===== src/rtl/sat_counter.sv =====
// 32-bit up counter with synchronous clear and enable; sticks at all-ones.
module sat_counter #(
  parameter logic [31:0] CLR_VAL = 32'h0
) (
  input  logic        clk,
  input  logic        clr,
  input  logic        en,
  output logic [31:0] cnt
);
  always_ff @(posedge clk) begin
    if (clr)
      cnt <= CLR_VAL;
    else if (en && cnt != 32'hFFFF_FFFF)
      cnt <= cnt + 32'd1;
  end
endmodule


===== config.mk =====
export PLATFORM = asap7
export DESIGN_NAME = sat_counter
export DESIGN_NICKNAME = d
export VERILOG_FILES = /design/src/rtl/sat_counter.sv
export SDC_FILE = /design/constraint.sdc
export NUM_CORES = 1
export LEC_CHECK = 0
export BUFFER_PORTS_ARGS = -buffer_cell BUFx2_ASAP7_75t_R
export CORE_ASPECT_RATIO = 1.4
export CORE_MARGIN = 1.2
export CORE_UTILIZATION = 60
export CORNER = BC
export CTS_CLUSTER_DIAMETER = 10
export DETAILED_ROUTE_END_ITERATION = 7
export PLACE_DENSITY = 0.86
export SKIP_LAST_GASP = 1
export SYNTH_ARGS = -nofsm -noshare
export SYNTH_HDL_FRONTEND = slang
export SYNTH_SLANG_ARGS = --single-unit
export TNS_END_PERCENT = 100

===== constraint.sdc =====
# times in ps, capacitances in fF
create_clock -name clk -period 340 [get_ports clk]
set_input_delay 17 -clock clk [delete_from_list [all_inputs] [get_ports clk]]
set_output_delay 17 -clock clk [all_outputs]
set_load 1 [all_outputs]

==> results.txt <==
status: finished clean
DP HPWL: 385 um
largest net degree at the start of global routing: 18
CP Launch Type: flip-flop
post-synthesis compound-gate area fraction: 0.210
Die Y-Extent: 10.0 um
final core area utilization: 0.738
Crit Path Max Fanout: 14
Hold Violations, Final: 0
internal power: 181 uW
IO Pins: 35
largest register by flop count: cnt
CP Class: flip-flop to flip-flop
RSZ-0062 raised after global routing: no
Setup Fix Bufs, Post-CTS: 0
largest family of logic cells by synthesized area: simple AND/OR/NAND/NOR gates
max cap viols: 0
Syn. warnings: 1
Post-Synthesis Cells: 198
DR WL/cell: 1.75 um
top cells by area, synth: DFFHQNx1 37%, OR4x1 9.0%, INVx1 6.7%
DRT Wirelength: 505 um
Regs by FF count: cnt (32)
sw frac: 0.240
adder-cell share of the synthesized area: 0
leakage power total: 0.0163 uW
syn_area_per_cell: 0.126 um2
initial drt markers: 24
Worst Path Buf+Inv: 1
P_sw: 57.3 uW
first-pass GRT wire length: 819 um
CP required: 369 ps
CP max-delay cell: DFFHQNx1
Simple-Gate Fraction of Synth Area: 0.317
clk buf depth: 2
xor/xnor share of the synthesized area: 0.00644
multi-input logic area: 13.3 um2
Max VDD drop: 2.93 mV
number of placement rows: 27
Clock Power Share: 0.346
area leader, netlist: DFFHQNx1
worst skew pair latency: 37 ps
routed vias: 1953
Synth Register Bits: 32
Worst Hold End: cnt[31]
Syn Nets: 201
Initial Util: 0.633
clk sinks: 32
Unique masters post-synth: 27
achievable frequency: 4000 MHz
CP delay by family, top: simple AND/OR/NAND/NOR gates
crit-path cells: OR4x1 > OR4x2 > OAI21x1 > BUFx3 > OR3x1 > AND3x1
number of buffers created by CTS: 5
crit end category: flip-flop
vias in the first global route: 1815
part of the power in combinational logic: 0.050
I/O Buffers: 34
Post-CTS Hold Buffers: 0
Synth-to-Final Area Change: 16.6%
gr ovfl total: 0
post_cts resized: 0
Mapped Area: 24.9 um2
antenna cells: 0
Slew headroom: 0.723
core region area: 39.4 um2
FF/Latch Area: 9.33 um2
reg2reg path depth: 6
Worst R2R Setup Slack: 90 ps
capture point of the worst reg-to-reg path: cnt[6]
final antenna-violating net count: 0
Final setup violation count: 0
DRC viols: 0
Flop pwr share: 0.604
Synth top area share: 0.375
pwr dens: 8200 nW/um2
post-route clock period utilization: 0.735
Clock Pin Slew Worst Setup and Hold Paths: 21 ps
DR vias/cell: 6.78
global placer's final weighted congestion: 0.482
number of fill cells: 222
DRT Pass-1 Iters: 3
Slew Limit Fails: 0
CP max stage delay: 56 ps
critical path arrival: 279 ps
Worst Hold Class: primary input to flip-flop
setup_tns: 0 ps
clock root buffer: BUFx2
FF-to-FF Start: cnt[0]
TritonCTS clock tree: built
Hold Crit Start: clr
H-tree Lvls: 2
all-layer global routing usage: 0.0794
layout cell share with drive strength beyond 1: 0.278
number of flip-flops in the largest register: 32
clock skew: 2.91 ps
Pwr Total: 238 uW
post-layout minimum cycle time: 250 ps
Die ar.: 78.6 um2
Slew @ Worst Pin: 88.8 ps
hold depth: 2
nets@finish: 236
post-synthesis sequential area ratio: 0.375
Setup crit start: cnt[0]
die width: 7.84 um
==> placed cells by master (no fill, tap or decap), types with 6 or more instances in the layout <==
cell type  netlist  layout
OR4x1           22      22
NOR2x1           8       8
BUFx2            3      41
AND3x1          10      10
DFFHQNx1        32      32
INVx1           38      38
OR3x1           13      13
OR5x1            6       6
OA211x2          8       8
OAI21x1          7       7
AO21x1           9       9
AOI211x1         7       7
OR2x2            6       6
==> through the flow <==
step                std cells  setup WS, ps  instance area, um2  hold slack [ps]
floorplan                 198           120                24.9             33.1
global placement          280          93.4                28.4             37.0
detailed placement        280          90.0                28.4             37.5
CTS                       288          91.7                29.0             3.93
global route              288          83.0                29.0             4.80
finish                    288          90.1                29.0             5.10
==> power by group through the flow <==
stage / clock network, uW / registers (uW) / logic [uW]
final: 82.4 / 144 / 11.9
after global routing: 86.1 / 144 / 12.4
after CTS: 82.2 / 144 / 11.8
after detailed placement: 0 / 150 / 11.8
after global placement: 0 / 150 / 11.9
after floorplan: 0 / 149 / 11.4
==> metal layers <==
metal | vias to the layer above | track usage | wire length, um
M7 | - | 0 | 0
M1 | 784 | - | -
M5 | 0 | 0.0196 | 15
M3 | 127 | 0.169 | 264
M6 | 0 | 0 | 0
M4 | 21 | 0.0339 | 55
M2 | 1021 | 0.161 | 170
==> how the worst max path moves through the flow <==
stage,to,slack [ps],cells past startpoint
after floorplan,cnt[24],120,5
after global placement,cnt[24],93,6
after detailed placement,cnt[24],90,6
after CTS,cnt[24],92,6
after global routing,cnt[6],83,6
final,cnt[6],90,6
==> cells in the mapped netlist (all sizes together) <==
library cell  number
OA21               2
OAI21              7
NOR2               8
NOR3               3
XNOR2              1
OA211              8
OR2                6
AOI211             7
BUF                7
AO21               9
DFFHQN            32
AND3              10
NAND2              2
AND5               1
INV               38
OR4               23
NAND3              1
OR3               14
AOI221             5
AND4               3
AND2               3
AOI21              2
OR5                6
==> final cells by class <==
type,count,share of cell area
multi-input combinational,121,0.457
sequential,32,0.321
timing repair buffer,35,0.0884
inverter,38,0.0572
tap,54,0.0542
clock buffer,8,0.0216
==> worst reg2reg max path, stage delays in order (launching register included) <==
cell,delay [ps]
DFFHQNx1,56
OR4x1,45
OR4x2,45
OAI21x1,27
BUFx3,30
OR3x1,21
AND3x1,18
==> cells by family after synthesis <==
family,after synthesis
AND/OR/NAND/NOR,80
buffers and inverters,45
AO/OA/AOI/OAI,40
flip-flops,32
XOR/XNOR,1
Power figures use the tool's default switching activity.
